<file path="config.mk">
export PLATFORM = asap7
export DESIGN_NAME = regfile_write_queue_flat
export DESIGN_NICKNAME = d
export VERILOG_FILES = /design/src/rtl/regfile_write_queue_if.sv /design/src/rtl/regfile_write_queue.sv /design/src/flat_wrapper.sv
export SDC_FILE = /design/constraint.sdc
export NUM_CORES = 1
export LEC_CHECK = 0
export ABC_AREA = 1
export BUFFER_PORTS_ARGS = -buffer_cell BUFx4_ASAP7_75t_R
export CAP_MARGIN = 20
export CORE_MARGIN = 0.5
export CORE_UTILIZATION = 45
export CORNER = BC
export CTS_BUF_LIST = BUFx8_ASAP7_75t_R
export DETAILED_ROUTE_END_ITERATION = 16
export PLACE_DENSITY = 0.72
export SYNTH_ARGS = -nofsm -noshare
export SYNTH_HDL_FRONTEND = slang
export SYNTH_SLANG_ARGS = --single-unit
export TNS_END_PERCENT = 10
</file>
<file path="constraint.sdc">
# times in ps, capacitances in fF
create_clock -name clk -period 274 [get_ports clk]
set_clock_uncertainty 10 [all_clocks]
set_input_delay 27.4 -clock clk [delete_from_list [all_inputs] [get_ports clk]]
set_output_delay 27.4 -clock clk [all_outputs]
set_load 2 [all_outputs]
</file>
<file path="src/rtl/regfile_write_queue_if.sv">
// Bundles the request, drain, register-file write and forwarding-lookup
// signals of the register-file write queue.
interface regfile_write_queue_if #(
   parameter int DEPTH  = 4,
   parameter int ADDR_W = 6,
   parameter int DATA_W = 32
);
   localparam int CNT_W = $clog2(DEPTH + 1);

   logic              in_valid;
   logic [ADDR_W-1:0] in_rd;
   logic [DATA_W-1:0] in_data;
   logic              in_ready;
   logic              drain_en;
   logic              wrt;
   logic [ADDR_W-1:0] rd;
   logic [DATA_W-1:0] dataIn;
   logic [ADDR_W-1:0] look_rs1;
   logic [ADDR_W-1:0] look_rs2;
   logic              hit1;
   logic              hit2;
   logic [DATA_W-1:0] fwd1;
   logic [DATA_W-1:0] fwd2;
   logic [CNT_W-1:0]  count;
   logic              full;
   logic              empty;

   modport master (
      output in_valid, in_rd, in_data, drain_en, look_rs1, look_rs2,
      input  in_ready, wrt, rd, dataIn, hit1, hit2, fwd1, fwd2, count, full, empty
   );

   modport slave (
      input  in_valid, in_rd, in_data, drain_en, look_rs1, look_rs2,
      output in_ready, wrt, rd, dataIn, hit1, hit2, fwd1, fwd2, count, full, empty
   );
endinterface

</file>
<file path="src/rtl/regfile_write_queue.sv">
// In-order write queue feeding the register file's single write port.
// Define WRQ_FORWARD_EN to build the pending-write forwarding lookup.
module regfile_write_queue #(
   parameter int DEPTH  = 4,
   parameter int ADDR_W = 6,
   parameter int DATA_W = 32
) (
   input logic                 clk,
   input logic                 rst_n,
   regfile_write_queue_if.slave bus
);
   localparam int PTR_W = $clog2(DEPTH);
   localparam int CNT_W = $clog2(DEPTH + 1);

   logic [ADDR_W-1:0] memRd   [DEPTH];
   logic [DATA_W-1:0] memData [DEPTH];
   logic [PTR_W-1:0]  head;
   logic [PTR_W-1:0]  tail;
   logic [CNT_W-1:0]  cnt;
   logic              doPush;
   logic              doPop;

   // DEPTH need not be a power of two, so pointers wrap explicitly.
   function automatic logic [PTR_W-1:0] nextPtr(input logic [PTR_W-1:0] p);
      return (p == PTR_W'(DEPTH - 1)) ? '0 : p + PTR_W'(1);
   endfunction

   assign bus.count    = cnt;
   assign bus.full     = (cnt == CNT_W'(DEPTH));
   assign bus.empty    = (cnt == '0);
   assign bus.in_ready = !bus.full;
   assign doPush       = bus.in_valid && !bus.full;
   assign doPop        = !bus.empty && bus.drain_en;

   // Entry storage carries no reset; validity comes from head/count only.
   always_ff @(posedge clk) begin
      if (doPush) begin
         memRd[tail]   <= bus.in_rd;
         memData[tail] <= bus.in_data;
      end
   end

   // Pointers, occupancy and the registered write-port stage.
   always_ff @(posedge clk) begin
      if (!rst_n) begin
         head       <= '0;
         tail       <= '0;
         cnt        <= '0;
         bus.wrt    <= 1'b0;
         bus.rd     <= '0;
         bus.dataIn <= '0;
      end else begin
         if (doPush) begin
            tail <= nextPtr(tail);
         end
         if (doPop) begin
            bus.wrt    <= 1'b1;
            bus.rd     <= memRd[head];
            bus.dataIn <= memData[head];
            head       <= nextPtr(head);
         end else begin
            bus.wrt <= 1'b0;
         end
         case ({doPush, doPop})
            2'b10:   cnt <= cnt + CNT_W'(1);
            2'b01:   cnt <= cnt - CNT_W'(1);
            default: cnt <= cnt;
         endcase
      end
   end

`ifdef WRQ_FORWARD_EN
   int               fwdSum;
   logic [PTR_W-1:0] fwdIdx;

   // Output stage is lowest priority; later (younger) queue hits overwrite.
   always_comb begin
      bus.hit1 = 1'b0;
      bus.fwd1 = '0;
      bus.hit2 = 1'b0;
      bus.fwd2 = '0;
      fwdSum   = 0;
      fwdIdx   = '0;
      if (bus.wrt && bus.rd == bus.look_rs1) begin
         bus.hit1 = 1'b1;
         bus.fwd1 = bus.dataIn;
      end
      if (bus.wrt && bus.rd == bus.look_rs2) begin
         bus.hit2 = 1'b1;
         bus.fwd2 = bus.dataIn;
      end
      for (int i = 0; i < DEPTH; i++) begin
         fwdSum = int'(head) + i;
         if (fwdSum >= DEPTH) begin
            fwdSum = fwdSum - DEPTH;
         end
         fwdIdx = PTR_W'(fwdSum);
         if (i < int'(cnt)) begin
            if (memRd[fwdIdx] == bus.look_rs1) begin
               bus.hit1 = 1'b1;
               bus.fwd1 = memData[fwdIdx];
            end
            if (memRd[fwdIdx] == bus.look_rs2) begin
               bus.hit2 = 1'b1;
               bus.fwd2 = memData[fwdIdx];
            end
         end
      end
   end
`else
   logic unusedLook;

   assign unusedLook = ^{bus.look_rs1, bus.look_rs2};
   assign bus.hit1   = 1'b0;
   assign bus.hit2   = 1'b0;
   assign bus.fwd1   = '0;
   assign bus.fwd2   = '0;
`endif

endmodule

</file>
<file path="src/flat_wrapper.sv">
// flat-port wrapper written by rule: the top's interface ports become plain ports
module regfile_write_queue_flat 
#(
   parameter int DEPTH  = 4,
   parameter int ADDR_W = 6,
   parameter int DATA_W = 32
)
  (clk, rst_n, bus_in_valid, bus_in_rd, bus_in_data, bus_drain_en, bus_look_rs1, bus_look_rs2, bus_in_ready, bus_wrt, bus_rd, bus_dataIn, bus_hit1, bus_hit2, bus_fwd1, bus_fwd2, bus_count, bus_full, bus_empty);
  regfile_write_queue_if #(.DEPTH(DEPTH), .ADDR_W(ADDR_W), .DATA_W(DATA_W)) bus_i ();
  input logic clk;
  input logic rst_n;
  input wire logic [$bits(bus_i.in_valid)-1:0] bus_in_valid;
  input wire logic [$bits(bus_i.in_rd)-1:0] bus_in_rd;
  input wire logic [$bits(bus_i.in_data)-1:0] bus_in_data;
  input wire logic [$bits(bus_i.drain_en)-1:0] bus_drain_en;
  input wire logic [$bits(bus_i.look_rs1)-1:0] bus_look_rs1;
  input wire logic [$bits(bus_i.look_rs2)-1:0] bus_look_rs2;
  output wire logic [$bits(bus_i.in_ready)-1:0] bus_in_ready;
  output wire logic [$bits(bus_i.wrt)-1:0] bus_wrt;
  output wire logic [$bits(bus_i.rd)-1:0] bus_rd;
  output wire logic [$bits(bus_i.dataIn)-1:0] bus_dataIn;
  output wire logic [$bits(bus_i.hit1)-1:0] bus_hit1;
  output wire logic [$bits(bus_i.hit2)-1:0] bus_hit2;
  output wire logic [$bits(bus_i.fwd1)-1:0] bus_fwd1;
  output wire logic [$bits(bus_i.fwd2)-1:0] bus_fwd2;
  output wire logic [$bits(bus_i.count)-1:0] bus_count;
  output wire logic [$bits(bus_i.full)-1:0] bus_full;
  output wire logic [$bits(bus_i.empty)-1:0] bus_empty;
  assign bus_i.in_valid = bus_in_valid;
  assign bus_i.in_rd = bus_in_rd;
  assign bus_i.in_data = bus_in_data;
  assign bus_i.drain_en = bus_drain_en;
  assign bus_i.look_rs1 = bus_look_rs1;
  assign bus_i.look_rs2 = bus_look_rs2;
  assign bus_in_ready = bus_i.in_ready;
  assign bus_wrt = bus_i.wrt;
  assign bus_rd = bus_i.rd;
  assign bus_dataIn = bus_i.dataIn;
  assign bus_hit1 = bus_i.hit1;
  assign bus_hit2 = bus_i.hit2;
  assign bus_fwd1 = bus_i.fwd1;
  assign bus_fwd2 = bus_i.fwd2;
  assign bus_count = bus_i.count;
  assign bus_full = bus_i.full;
  assign bus_empty = bus_i.empty;
  regfile_write_queue #(.DEPTH(DEPTH), .ADDR_W(ADDR_W), .DATA_W(DATA_W)) u_core (.clk(clk), .rst_n(rst_n), .bus(bus_i));
endmodule
</file>
### After elaboration in Yosys (flattened, before gate mapping)

Memories as Yosys holds them, arrays and structs flattened. A register that Yosys moved wholly into a read port is not among the register bits.
Index checks and enable logic that the tools add are counted.

| word-level totals | value |
|---|---|
| bits in registers | 8 |
| RAM bits | 152 |
| input bits | 54 |
| output and inout port bits | 111 |
| logic and storage cells | 29 |
| memories | 2 |

Memory list:

| name | words | width | read ports | clocked after Yosys merged registers in | write ports | RTL line | source |
|---|---|---|---|---|---|---|---|
| u_core.memData | 4 | 32 | 1 | 1 | 1 | regfile_write_queue.sv:16 | `logic [DATA_W-1:0] memData [DEPTH];` |
| u_core.memRd | 4 | 6 | 1 | 1 | 1 | regfile_write_queue.sv:15 | `logic [ADDR_W-1:0] memRd [DEPTH];` |

| cells by class | value |
|---|---|
| add/subtract/negate cells | 4 |
| equal/unequal tests | 5 |
| muxes and demuxes | 6 |
| reductions and logical operators | 8 |

Operators by type and width:

| kind | count |
|---|---|
| $eq A2 B2 Y1 const B | 3 |
| $pmux W3 S2 | 1 |
| $add A2 B1 Y2 const B | 2 |
| $logic_not A1 Y1 | 4 |
| $mux W2 | 2 |
| $add A3 B1 Y3 const B | 1 |
| $eq A3 B3 Y1 const B | 1 |
| $logic_not A3 Y1 | 1 |
| $mux W1 | 3 |
| $sub A3 B1 Y3 const B | 1 |
| $eq A2 B1 Y1 const B | 1 |
| $logic_and A1 B1 Y1 | 2 |
| $reduce_bool A2 Y1 | 1 |

### Logic depth before layout (Yosys ltp)

Gate-level depths: netlist of the first run.

| logic depth | value |
|---|---|
| depth after elaboration | 5 |
| gate-level depth with buffers | 9 |

### Worst setup path before layout of the first run

OpenSTA, ideal clock, no wires.

| path | value |
|---|---|
| path type | reg-to-reg |
| from | register u_core.cnt[1] (netlist: u_core.bus.count[1]) |
| to | memory u_core.memData[1][19] |
| library setup time | 15.0 ps |
| arrival | 181.9 ps |
| required time | 249.0 ps |
| slack | 67.1 ps |
| stages on the path, launching flop included | 9 |
| period minus slack after synthesis | 206.9 ps |
| path through | DFFHQNx1 NAND2x2 OAI21x1 NOR2x2 AND2x4 BUFx12f BUFx12f NOR2x1 AO21x2 |

| between the ends | value |
|---|---|
| longest elaborated chain between the ends | 5 |

Ends and longest elaborated chain:

| item | RTL line | source |
|---|---|---|
| start: declaration | regfile_write_queue.sv:19 | `logic [CNT_W-1:0] cnt;` |
| start signal: assignment | regfile_write_queue.sv:65 | `2'b10: cnt <= cnt + CNT_W'(1);` |
| start signal: assignment | regfile_write_queue.sv:66 | `2'b01: cnt <= cnt - CNT_W'(1);` |
| start signal: assignment | regfile_write_queue.sv:67 | `default: cnt <= cnt;` |
| $eq A3 B3 Y1 | regfile_write_queue.sv:29 | `assign bus.full = (cnt == CNT_W'(DEPTH));` |
| $logic_not A1 Y1 | regfile_write_queue.sv:32 | `assign doPush = bus.in_valid && !bus.full;` |
| $logic_and A1 B1 Y1 | regfile_write_queue.sv:32 |  |
| $mux W1 | regfile_write_queue.sv:37 | `if (doPush) begin` |
| $mux W1 (not written as such) | regfile_write_queue.sv:39 | `memData[tail] <= bus.in_data;` |
| end: declaration | regfile_write_queue.sv:16 |  |

No other way between the ends.

### Final worst setup path of the first run

| path | value |
|---|---|
| from | register u_core.cnt[1] (netlist: u_core.bus.count[1]) |
| to | memory u_core.memData[1][9] |

The elaborated chain is that of the path after synthesis.

==> results of run 1 <==
cell type report:
type                            instances  area share [%]
Clock buffer                           17            2.00
Timing Repair Buffer                  199            12.0
Sequential cell                       198            38.9
Multi-Input combinational cell        608            38.3
Inverter                               89            2.63
Clock inverter                         15            1.83
Tap cell                              124            2.43
Tie cell                               66            1.94
routing by layer:
layer	part of all wire [%]	GRT usage [%]	up-vias
M4	7.0	2.09	98
M5	3.0	2.38	0
M1	-	-	3509
M6	0	0	0
M2	44	22.0	4635
M7	0	0	-
M3	46	17.5	403
metrics by stage:
step,util (%),instance area [µm²]
floorplan,-,133
global route,52.5,149
global placement,48.1,136
detailed placement,48.1,136
CTS,52.5,148
finish,52.5,149
sequential cells by signal, indices dropped and copies added (netlist names):
register           count
u_core.tail            2
u_core.memRd          24
u_core.bus.count       3
u_core.bus.wrt         1
u_core.bus.rd          6
u_core.memData       128
u_core.bus.dataIn     32
u_core.head            2
cell usage after synthesis (2+ instances only):
| cell type | count |
|---|---|
| INVx1 | 89 |
| OAI21x1 | 42 |
| AND3x1 | 3 |
| AND2x4 | 2 |
| BUFx2 | 115 |
| AO21x2 | 10 |
| BUFx6f | 12 |
| AO21x1 | 221 |
| NOR2x2 | 2 |
| AND2x2 | 2 |
| NAND2x1 | 117 |
| NAND3x1 | 2 |
| AOI21x1 | 3 |
| NOR2x1 | 84 |
| OA21x2 | 115 |
| DFFHQNx1 | 198 |
| BUFx12f | 3 |
| BUFx3 | 6 |
| OR4x1 | 2 |
power groups by stage:
stage | Clock [W] | Combinational, W | Sequential (W)
global placement | 0 | 0.00205 | 0.00236
CTS | 0.000794 | 0.00210 | 0.00232
global route | 0.000821 | 0.00220 | 0.00235
finish | 0.000784 | 0.00209 | 0.00232
floorplan | 0 | 0.00180 | 0.00234
detailed placement | 0 | 0.00207 | 0.00236
final timing paths:
kind                                    start                              end  slack [ps]  cells past startpoint
max          u_core.bus.count[1]$_SDFFE_PN0P_   u_core.memData[1][9]$_DFFE_PP_          39                      7
min                              bus_in_valid      u_core.tail[0]$_SDFFE_PN0P_           9                      5
max reg2reg  u_core.bus.count[1]$_SDFFE_PN0P_   u_core.memData[1][9]$_DFFE_PP_          39                      7
min reg2reg   u_core.memData[2][28]$_DFFE_PP_  u_core.memData[2][28]$_DFFE_PP_          34                      2
cell families after synthesis:
family / after synthesis
other: 1
and+or+nand+nor: 216
buffers and inverters: 225
xor gates and xnor gates: 1
AOI/OAI and AO/OA: 391
DFF: 198
worst max-delay path: stages, from the launching register on:
cell and delay [ps]:
DFFHQNx1 52, NAND2x2 17, OAI21x1 18, NOR2x2 15, AND2x4 34, BUFx6f 33, NOR2x1 10, AO21x1 12
==> metrics.md, run 1 <==
| Metric | Value |
|---|---|
| Clock transition at path regs | roughly 16 ps |
| Power per Cell Area | 35000 mW/mm² |
| Max clock buf depth | 2 |
| Max cap viols | 0 |
| Die Ht | 18.0 µm |
| Number of placed instances, taps included | about 1200 |
| Logic pwr share | between 40 and 50% |
| CTS sink cnt | 198 |
| Global route overflow | 0 |
| Cells after Synth | roughly 1000 |
| Max-slew headroom | between 50% and 60% |
| Ports | between 150 and 200 |
| YS warnings | 1 |
| CTS root buf | BUFx8 |
| Int Pwr | about 0.0035 W |
| Vias post-DR | between 8000 and 9000 |
| Hold Violations, Final | 0 |
| Initial core utilization | 45.9% |
| Largest family of logic cells by synthesized area | compound AO/OA/AOI/OAI gates |
| Hold Buf Count CTS | 90 |
| Largest area contributor in the netlist | DFFHQNx1 |
| Register share of total power | around 45% |
| Clk pwr share | 15.1% |
| Most common cell after layout, fill and taps aside | AO21x1 |
| Unrepaired setup endpoints after global routing | false |
| Peak supply drop | 8.38 mV |
| Area share of the leading cell type in the synthesized netlist | between 40% and 50% |
| Count of cell types in the netlist | 23 |
| TritonCTS clock tree | built |
| Vias in the first global route | between 8000 and 9000 |
| Setup crit start kind | flop |
| WL M2 | about 1000 µm |
| Critical path type | reg2reg |
| DP Worst Slack | between 40 and 50 ps |
| Antenna fix cells | 0 |
| Tcrit/Tclk final | between 80% and 90% |
| Synth Area per Inst | about 0.13 µm² |
| Register area share after synthesis | 44.4% |
| Wire length per cell | about 1.8 µm |
| I/O Buffers | 86 |
| Mapped Area | ~130 µm² |
| FMAX | ~4300 MHz |
| Die area | 324 µm² |
| Residual DRC | 0 |
| Drt total wl | ~2300 µm |
| First-pass GRT wire length | between 3000 and 4000 µm |
| Compound-cell area share of the yosys netlist | between 20% and 30% |
| Largest net degree at the start of global routing | between 70 and 80 |
| DP HPWL | around 1400 µm |
| Run status | completed |
| Htree depth | 4 |
| WP data arrival | 266 ps |
| M4 WL post-DR | 162 µm |
| Rows | between 60 and 70 |
| Setup crit end kind | flop |
| Share of cells above drive strength 1 | 31.0% |
| Initial drt markers | 80 |
| Final TNS setup | 0 ps |
| Post-CTS setup repair buffer count | 0 |
| Sw Pwr | 0.00174 W |
| Sw frac | 33.6% |
| Post-synthesis simple-gate area fraction | 14.9% |
| M3 routed WL | 1080 µm |
| Final antenna-violating net count | 0 |
| Nets | 1233 |
| Clock Latency Late Sink | approximately 50 ps |
| Design Power | slightly above 0.005 W |
| Drt first pass iters | 2 |
| FF+latch area | around 58 µm² |
| Final worst slack | 39.0 ps |
| Synth async-reset ratio | 0% |
| CTS Buf Count | 17 |
| # fillers | 1487 |
| Adder-cell share of the synthesized area | 0% |
| Commonest cells after routing, fill and taps aside | AO21x1 (221), DFFHQNx1 (197), NAND2x1 (117), OA21x2 (115), BUFx2 (92) |
| Die Wd | 18.0 µm |
| Static Leak | 88.1 nW |
| Ys flop type | DFFHQNx1 |
| Xor/xnor cell area share of the yosys netlist | less than 1% |
| Hold_ws | between 9 and 10 ps |
| Seq cells post-synth | between 150 and 200 |
| Crit path time final | approximately 240 ps |
| Final GP Congestion | 0.515 |
| CP Data Required Time | 305 ps |
| Synth-to-Final Area Change | 14.3% |
| Worst min path class | in2reg |
| # setup viols final | 0 |
| Least-Margin Pin Slew | 155 ps |
| Detail-routed via count per cell | about 6.6 |
| Total GRT Usage | about 9.0% |
| Multi-input logic area | around 57 µm² |
| # resized after CTS | 0 |
| Ranking of synthesized cells by area | DFFHQNx1 (44%), AO21x1 (15%), OA21x2 (9.0%) |
| Final non-filler cell total | 1316 |
| Max Slew Vio Count | 0 |
| Crit-path max FO | 33 |
| Core area | about 280 µm² |
Note: power is estimated with default switching activity, not from simulation.
==> run 2: changes to the inputs <==
--- a/config.mk
+++ b/config.mk
@@ -5,7 +5,6 @@
 export SDC_FILE = /design/constraint.sdc
 export NUM_CORES = 1
 export LEC_CHECK = 0
-export ABC_AREA = 1
 export BUFFER_PORTS_ARGS = -buffer_cell BUFx4_ASAP7_75t_R
 export CAP_MARGIN = 20
 export CORE_MARGIN = 0.5
==> run 2 against run 1 <==
Compared with the run above:
- critical path depth decreased by 3
- combinational power down 53%
- first-iteration DRC count grew 120%
- largest cell class unchanged
- sequential share of layout area rose by 0.45 points
- flip-flop and latch count unchanged
- die area up 1.4%
==> metrics.md, run 2 <==
| Metric | Value |
|---|---|
| Hold Crit Endpoint | u_core.memData[1][23]$_DFFE_PP_ |
| Min-delay src | bus_in_data[23] |
| I/O Buffers | 86 (unchanged) |
| Residual DRC | 0 (unchanged) |
| Rows | 63 (+1.6%) |
| YS warnings | 1 (unchanged) |
| Share of cells above drive strength 1 | 32.1% (+1.1 points) |
| Final antenna-violating net count | 0 (unchanged) |
| # setup viols final | 0 (unchanged) |
| Mapped Area | 132 µm² (+1.5%) |
| Die area | 328 µm² (+1.4%) |
| Clock transition at path regs | 16 ps (about the same) |
| Least-Margin Pin Slew | 86.2 ps (-68.8 ps) |
| Critical path's slowest cell | DFFHQNx1 |
| Ports | 165 (unchanged) |
| Static Leak | 86.9 nW (-1.3%) |
| Commonest cells after routing, fill and taps aside | DFFHQNx1 (196), AO21x1 (134), INVx1 (125), OA211x2 (118), BUFx4 (86) |
| Initial core utilization | 45.5% (-0.49 points) |
| Top reg by flops | u_core.memData |
| Post-CTS setup repair buffer count | 0 (unchanged) |
| Power per Cell Area | 23500 mW/mm² (-33%) |
| Die Wd | 18.1 µm (+0.71%) |
| Crit-path cells | NAND2x2, OA211x2, AND2x4, AO21x2 |
| # fillers | 1531 (+3.0%) |
| Die Ht | 18.1 µm (+0.71%) |
| Top Registers | u_core.memData: 128 flops, u_core.bus.dataIn: 32 flops, u_core.memRd: 24 flops |
| Largest net degree at the start of global routing | 53 (-33%) |
| Antenna fix cells | 0 (unchanged) |
| Critical path type | reg2reg |
| Peak supply drop | 6.53 mV (-22%) |
| Area share of the leading cell type in the synthesized netlist | 43.8% (-0.66 points) |
| Synth-to-Final Area Change | 11.4% |
| Initial drt markers | 176 (+120%) |
| CTS root buf | BUFx8 |
| Drt first pass iters | 3 (+1) |
| R2r endpoint | u_core.memData[1][25]$_DFFE_PP_ |
| Ranking of synthesized cells by area | DFFHQNx1 (44%), OA211x2 (10%), AO21x1 (8.9%) |
| Final TNS setup | 0 ps (unchanged) |
| Synth Area per Inst | 0.126 µm² (+0.43%) |
| Clock Latency Late Sink | 51 ps (about the same) |
| Core area | 290 µm² (+2.6%) |
| WP data arrival | 252 ps (-14 ps) |
| Vias in the first global route | 8196 (+1.5%) |
| Drt total wl | 2490 µm (+7.0%) |
| Wire length per cell | 1.90 µm (+7.5%) |
| Most frequent cell after synthesis | DFFHQNx1 |
| Crit-path max FO | 39 (+18%) |
| TritonCTS clock tree | built |
| CTS Buf Count | 17 (unchanged) |
| Most common cell after layout, fill and taps aside | DFFHQNx1 |
| Hold Buf Count CTS | 77 (-14%) |
| Vias post-DR | 9045 (+4.6%) |
| Setup crit end kind | flop |
| Global route overflow | 0 (unchanged) |
| Nets | 1225 (-0.65%) |
| Max-slew headroom | 73.1% (+22 points) |
| Setup crit start kind | flop |
| DP HPWL | 1500 µm (+7.9%) |
| Max reg flops | 128 (unchanged) |
| CP Data Required Time | 305 ps (about the same) |
| Slowest stage delay, CP | 56 ps (+5 ps) |
| Max clock buf depth | 2 (unchanged) |
| Unrepaired setup endpoints after global routing | false |
| Most frequent cells after synthesis | DFFHQNx1 (198), AO21x1 (134), INVx1 (124) |
| Worst min path class | in2reg |
| Total GRT Usage | 9.32% (+0.33 points) |
| CTS sink cnt | 198 (unchanged) |
| Crit path time final | 222 ps (-13.5 ps) |
| Register area share after synthesis | 43.8% (-0.66 points) |
| Cells after Synth | 1043 (+1.1%) |
| Max cap viols | 0 (unchanged) |
| Design Power | 0.00346 W (-33%) |
| Worst hold path depth | 3 (-2) |
| Tcrit/Tclk final | 80.9% (-4.9 points) |
| R2R Setup Slk | 52 ps (+13 ps) |
| FMAX | 4510 MHz (+6.1%) |
| Synth async-reset ratio | 0% (unchanged) |
| Count of cell types in the netlist | 25 (+8.7%) |
| Ys flop type | DFFHQNx1 |
| First-pass GRT wire length | 3910 µm (+3.1%) |
| Detail-routed via count per cell | 6.90 (+5.1%) |
| Run status | completed |
| Seq cells post-synth | 198 (unchanged) |
| Hold Violations, Final | 0 (unchanged) |
| Max Slew Vio Count | 0 (unchanged) |
| Htree depth | 4 (unchanged) |
| R2R depth | 4 (-3) |
| Largest area contributor in the netlist | DFFHQNx1 |
| Final GP Congestion | 0.517 (+0.35%) |
| Reg2reg start | u_core.bus.count[0]$_SDFFE_PN0P_ |
| # resized after CTS | 0 (unchanged) |
-- run 2: cell count changes after synthesis, moves of 4 or more --
cell / before / now
AND3x1: 3 / 41
AO21x1: 221 / 134
AO21x2: 10 / 19
AOI21x1: 3 / 39
BUFx2: 115 / 110
BUFx3: 6 / 17
BUFx4f: 0 / 4
INVx1: 89 / 124
NAND2x1: 117 / 78
NOR2x1: 84 / 80
OA211x2: 0 / 118
OA21x2: 115 / 5
OAI21x1: 42 / 0
OR3x1: 0 / 44
-- run 2: cell type report --
class | instances | area [µm²] | area share, %
sequential | 198 | 57.8 | 39.3
clock inverter | 15 | 1.50 | 1.02
timing repair buffer | 194 | 17.5 | 11.9
inverter | 124 | 5.42 | 3.69
clock buffer | 17 | 2.97 | 2.02
tap | 126 | 3.67 | 2.50
tie | 66 | 2.89 | 1.96
multi-input combinational | 570 | 55.3 | 37.6
-- run 2: worst max-delay path, delay by kind of cell (launching register included) --
family	cells	cell delay, ps
AND/OR/NAND/NOR	2	69
AO/OA/AOI/OAI	2	69
flip-flops	1	56
-- run 2: metal layers --
metal | track usage [%] | wire length, µm
M7 | 0 | 0
M6 | 0 | 0
M5 | 2.10 | 60
M4 | 2.05 | 196
M3 | 19.4 | 1240
M2 | 21.7 | 993
-- run 2: power breakdown --
part           total [W]  internal, W  leakage [nW]  switching (W)
clock network   0.000735     0.000314          3.55       0.000421
logic           0.000978     0.000541          52.5       0.000437
registers        0.00175      0.00157          30.9       0.000175
-- run 2: how the worst max path moves through the flow --
stage / start / to / slack, ps
4_1_cts: u_core.bus.count[0]$_SDFFE_PN0P_ / u_core.memData[1][22]$_DFFE_PP_ / 55
3_5_place_dp: u_core.bus.count[0]$_SDFFE_PN0P_ / u_core.memData[1][27]$_DFFE_PP_ / 53
3_3_place_gp: u_core.bus.count[0]$_SDFFE_PN0P_ / u_core.memData[1][24]$_DFFE_PP_ / 54
5_1_grt: u_core.tail[1]$_SDFFE_PN0P_ / u_core.memData[3][1]$_DFFE_PP_ / 45
6_report: u_core.bus.count[0]$_SDFFE_PN0P_ / u_core.memData[1][25]$_DFFE_PP_ / 52
2_1_floorplan: u_core.bus.count[1]$_SDFFE_PN0P_ / u_core.tail[1]$_SDFFE_PN0P_ / 87
-- run 2: kinds of logic (layout without fill, tap and decap cells) --
| group | Yosys count | after routing | share of synthesized area [%] |
|---|---|---|---|
| flops | 198 | 198 | 43.8 |
| simple gates | 251 | 251 | 16.8 |
| buf+inv | 274 | 350 | 14.3 |
| xor+xnor | 3 | 3 | 0.365 |
| other cells | 1 | 66 | 0.0332 |
| compound gates | 316 | 316 | 24.7 |
-- run 2: stage by stage --
step / utilization (%) / hold slack [ps] / instance area (µm²) / setup slack [ps] / std cells
6_report: 50.6 / 1.36 / 147 / 52.5 / 1310
4_1_cts: 50.4 / 0.0386 / 146 / 55.2 / 1302
5_1_grt: 50.6 / 0.197 / 147 / 45.3 / 1310
2_1_floorplan: - / 21.0 / 135 / 86.9 / 1108
3_5_place_dp: 47.0 / 34.3 / 136 / 53.3 / 1193
3_3_place_gp: 47.0 / 34.3 / 136 / 53.7 / 1193
==> run 3: changes to the inputs <==
--- a/config.mk
+++ b/config.mk
@@ -12,7 +12,7 @@
 export CORNER = BC
 export CTS_BUF_LIST = BUFx8_ASAP7_75t_R
 export DETAILED_ROUTE_END_ITERATION = 16
-export PLACE_DENSITY = 0.72
+export PLACE_DENSITY = 0.75
 export SYNTH_ARGS = -nofsm -noshare
 export SYNTH_HDL_FRONTEND = slang
 export SYNTH_SLANG_ARGS = --single-unit
==> constraint.sdc (replaced) <==
# times in ps, capacitances in fF
create_clock -name clk -period 180 [get_ports clk]
set_clock_uncertainty 10 [all_clocks]
set_input_delay 18 -clock clk [delete_from_list [all_inputs] [get_ports clk]]
set_output_delay 18 -clock clk [all_outputs]
set_load 2 [all_outputs]
==> run 3 against run 2 <==
Compared with the run above:
- the flow now finishes with violations (setup timing)
- first-iteration DRC count up 4.5%
- wire length up 5.5%
- power grew 57%
- combinational power is 66% higher
- non-clock buffer count grew 36
- utilization grew 2.5 points
- critical path depth grew 2
- clock-buffer cell count is the same
- final cell count up 2.9%
- via count grew 2.2%
- clock power increased by 58%
- critical path type unchanged
- largest cell class unchanged
==> metrics.md, run 3 (synthesis results as in run 2) <==
| Metric | Value |
|---|---|
| Run status | finished with violations |
| Failing checks | setup timing |
| Hold Violations, Final | 0 (unchanged) |
| Initial core utilization | 45.5% (unchanged) |
| Rows | 63 (unchanged) |
| Drt first pass iters | 4 (+1) |
| Die area | 328 µm² (unchanged) |
| Max Slew Vio Count | 0 (unchanged) |
| Tcrit/Tclk final | 105% (+24 points) |
| Final GP Congestion | 0.534 (+3.3%) |
| FMAX | 5290 MHz (+17%) |
| Nets | 1263 (+3.1%) |
| CTS sink cnt | 198 (unchanged) |
| Initial drt markers | 184 (+4.5%) |
| Ports | 165 (unchanged) |
| Logic pwr share | 29.8% (+1.5 points) |
| Static Leak | 98.2 nW (+13%) |
| Final antenna-violating net count | 0 (unchanged) |
| Worst hold path depth | 4 (+1) |
| Die Wd | 18.1 µm (unchanged) |
| Total GRT Usage | 9.67% (+0.36 points) |
| Int Pwr | 0.00379 W (+56%) |
| Htree depth | 4 (unchanged) |
| Sw Pwr | 0.00164 W (+59%) |
| Least-Margin Pin Slew | 75.3 ps (-10.9 ps) |
| Vias in the first global route | 8384 (+2.3%) |
| Design Power | 0.00543 W (+57%) |
| Clock transition at path regs | 19 ps (+3 ps) |
| Wire length per cell | 1.95 µm (+2.5%) |
| Global route overflow | 0 (unchanged) |
| Commonest cells after routing, fill and taps aside | DFFHQNx1 (195), AO21x1 (134), INVx1 (121), OA211x2 (118), BUFx4 (81) |
| Crit path time final | 189 ps (-32.7 ps) |
| Die Ht | 18.1 µm (unchanged) |
| Peak supply drop | 10.1 mV (+54%) |
| Hold_ws | 1.59 ps (+0.227 ps) |
| Max-slew headroom | 76.5% (+3.4 points) |
| Antenna fix cells | 0 (unchanged) |
| I/O Buffers | 86 (unchanged) |
| Vias post-DR | 9241 (+2.2%) |
| Sw frac | 30.2% (+0.36 points) |
| Final TNS setup | -500 ps (-500 ps) |
| R2R depth | 6 (+2) |
| Core area | 290 µm² (unchanged) |
| WP data arrival | 226 ps (-26 ps) |
| Share of cells above drive strength 1 | 34.9% (+2.8 points) |
| Worst min path class | in2reg |
| Unrepaired setup endpoints after global routing | true |
| Register share of total power | 48.9% (-1.6 points) |
| CTS root buf | BUFx8 |
| CTS Buf Count | 17 (unchanged) |
| Setup crit end kind | flop |
| Detail-routed via count per cell | 6.86 (-0.71%) |
| Power per Cell Area | 35200 mW/mm² (+50%) |
| Setup crit start kind | flop |
| Dpl cell area | 140 µm² (+3.1%) |
| Crit-path max FO | 13 (-67%) |
| Residual DRC | 0 (unchanged) |
| Clock Latency Late Sink | 50 ps (about the same) |
| TritonCTS clock tree | built |
| First-pass GRT wire length | 4010 µm (+2.5%) |
| Final worst slack | -8.87 ps (-61.3 ps) |
| Most common cell after layout, fill and taps aside | DFFHQNx1 |
| # setup viols final | 141 (+141) |
| Max cap viols | 0 (unchanged) |
| CP Data Required Time | 218 ps (-87 ps) |
| Final Cell Area | 154 µm² (+4.9%) |
| Drt total wl | 2630 µm (+5.5%) |
| Clk pwr share | 21.4% (about the same) |
| Max clock buf depth | 2 (unchanged) |
| # fillers | 1450 (-5.3%) |
| Synth-to-Final Area Change | 16.9% |
| Largest net degree at the start of global routing | 47 (-11%) |
| DP HPWL | 1630 µm (+8.3%) |
| Top Registers | u_core.memData: 128 flops, u_core.bus.dataIn: 32 flops, u_core.memRd: 24 flops |
| Max reg flops | 128 (unchanged) |
| Top reg by flops | u_core.memData |
| Critical path type | reg2reg |
| DP Worst Slack | -10.7 ps (-64.0 ps) |
==> run 3: changes by cell type in the layout (fill, tap and decap cells not counted), moves of 3 or more <==
cell     previous run  this run
INVx1             125       121
BUFx4f              0         5
BUFx4              86        81
BUFx2              85        78
BUFx6f              8        41
BUFx12f             0         3
BUFx3              15        21
==> run 3: power groups by stage <==
stage	clock network, W	logic (W)	registers [W]
2_1_floorplan	0	0.00130	0.00269
3_3_place_gp	0	0.00149	0.00271
3_5_place_dp	0	0.00150	0.00271
4_1_cts	0.00116	0.00159	0.00266
5_1_grt	0.00121	0.00169	0.00268
6_report	0.00116	0.00162	0.00265
==> run 3: critical path, cell delays in order, from the launching register on <==
cell and delay, ps:
DFFHQNx3 56, BUFx3 20, BUFx6f 17, NAND2x1 8
OA211x2 26, OR3x1 21, OA211x2 25
==> run 3: path summary, 6_finish.rpt <==
path | startpoint | end | slack (ps)
worst max-delay path | u_core.head[1]$_SDFFE_PN0P_ | u_core.bus.dataIn[5]$_SDFFE_PN0P_ | -9
worst min-delay path | bus_in_rd[3] | u_core.memRd[1][3]$_DFFE_PP_ | 2
worst max register to register | u_core.head[1]$_SDFFE_PN0P_ | u_core.bus.dataIn[5]$_SDFFE_PN0P_ | -9
worst min register to register | u_core.memData[2][6]$_DFFE_PP_ | u_core.memData[2][6]$_DFFE_PP_ | 34
==> run 3: through the flow <==
stage,util (%),std cells
final,53.1,1348
after global routing,53.1,1348
after CTS,52.6,1338
after detailed placement,48.4,1224
after global placement,48.4,1224
after floorplan,-,1108
==> run 3: metal layers <==
metal | track usage [%] | wire length [µm]
M7 | 0 | 0
M6 | 0 | 0
M5 | 2.65 | 81
M4 | 2.18 | 231
M3 | 20.4 | 1340
M2 | 21.8 | 979
==> run 3: timing repair <==
| action | 4_1_cts | 5_1_grt |
|---|---|---|
| hold buffers | 77 | 1 |
| gates cloned | 2 | 4 |
| hold endpoints to repair | 153 | 1 |
| setup buffers | 3 | 5 |
| endpoints found under the setup margin | 44 | 174 |
| pin swaps | 27 | 31 |
| gates resized for setup | 35 | 16 |
==> run 3: area by class of cell <==
cell class	count	area [µm²]	share of cell area, %
inverter	124	5.53	3.58
multi-input combinational	572	55.9	36.3
tie	66	2.89	1.87
sequential	198	57.8	37.5
tap	126	3.67	2.38
clock buffer	17	2.97	1.93
timing repair buffer	230	23.3	15.1
clock inverter	15	2.11	1.37
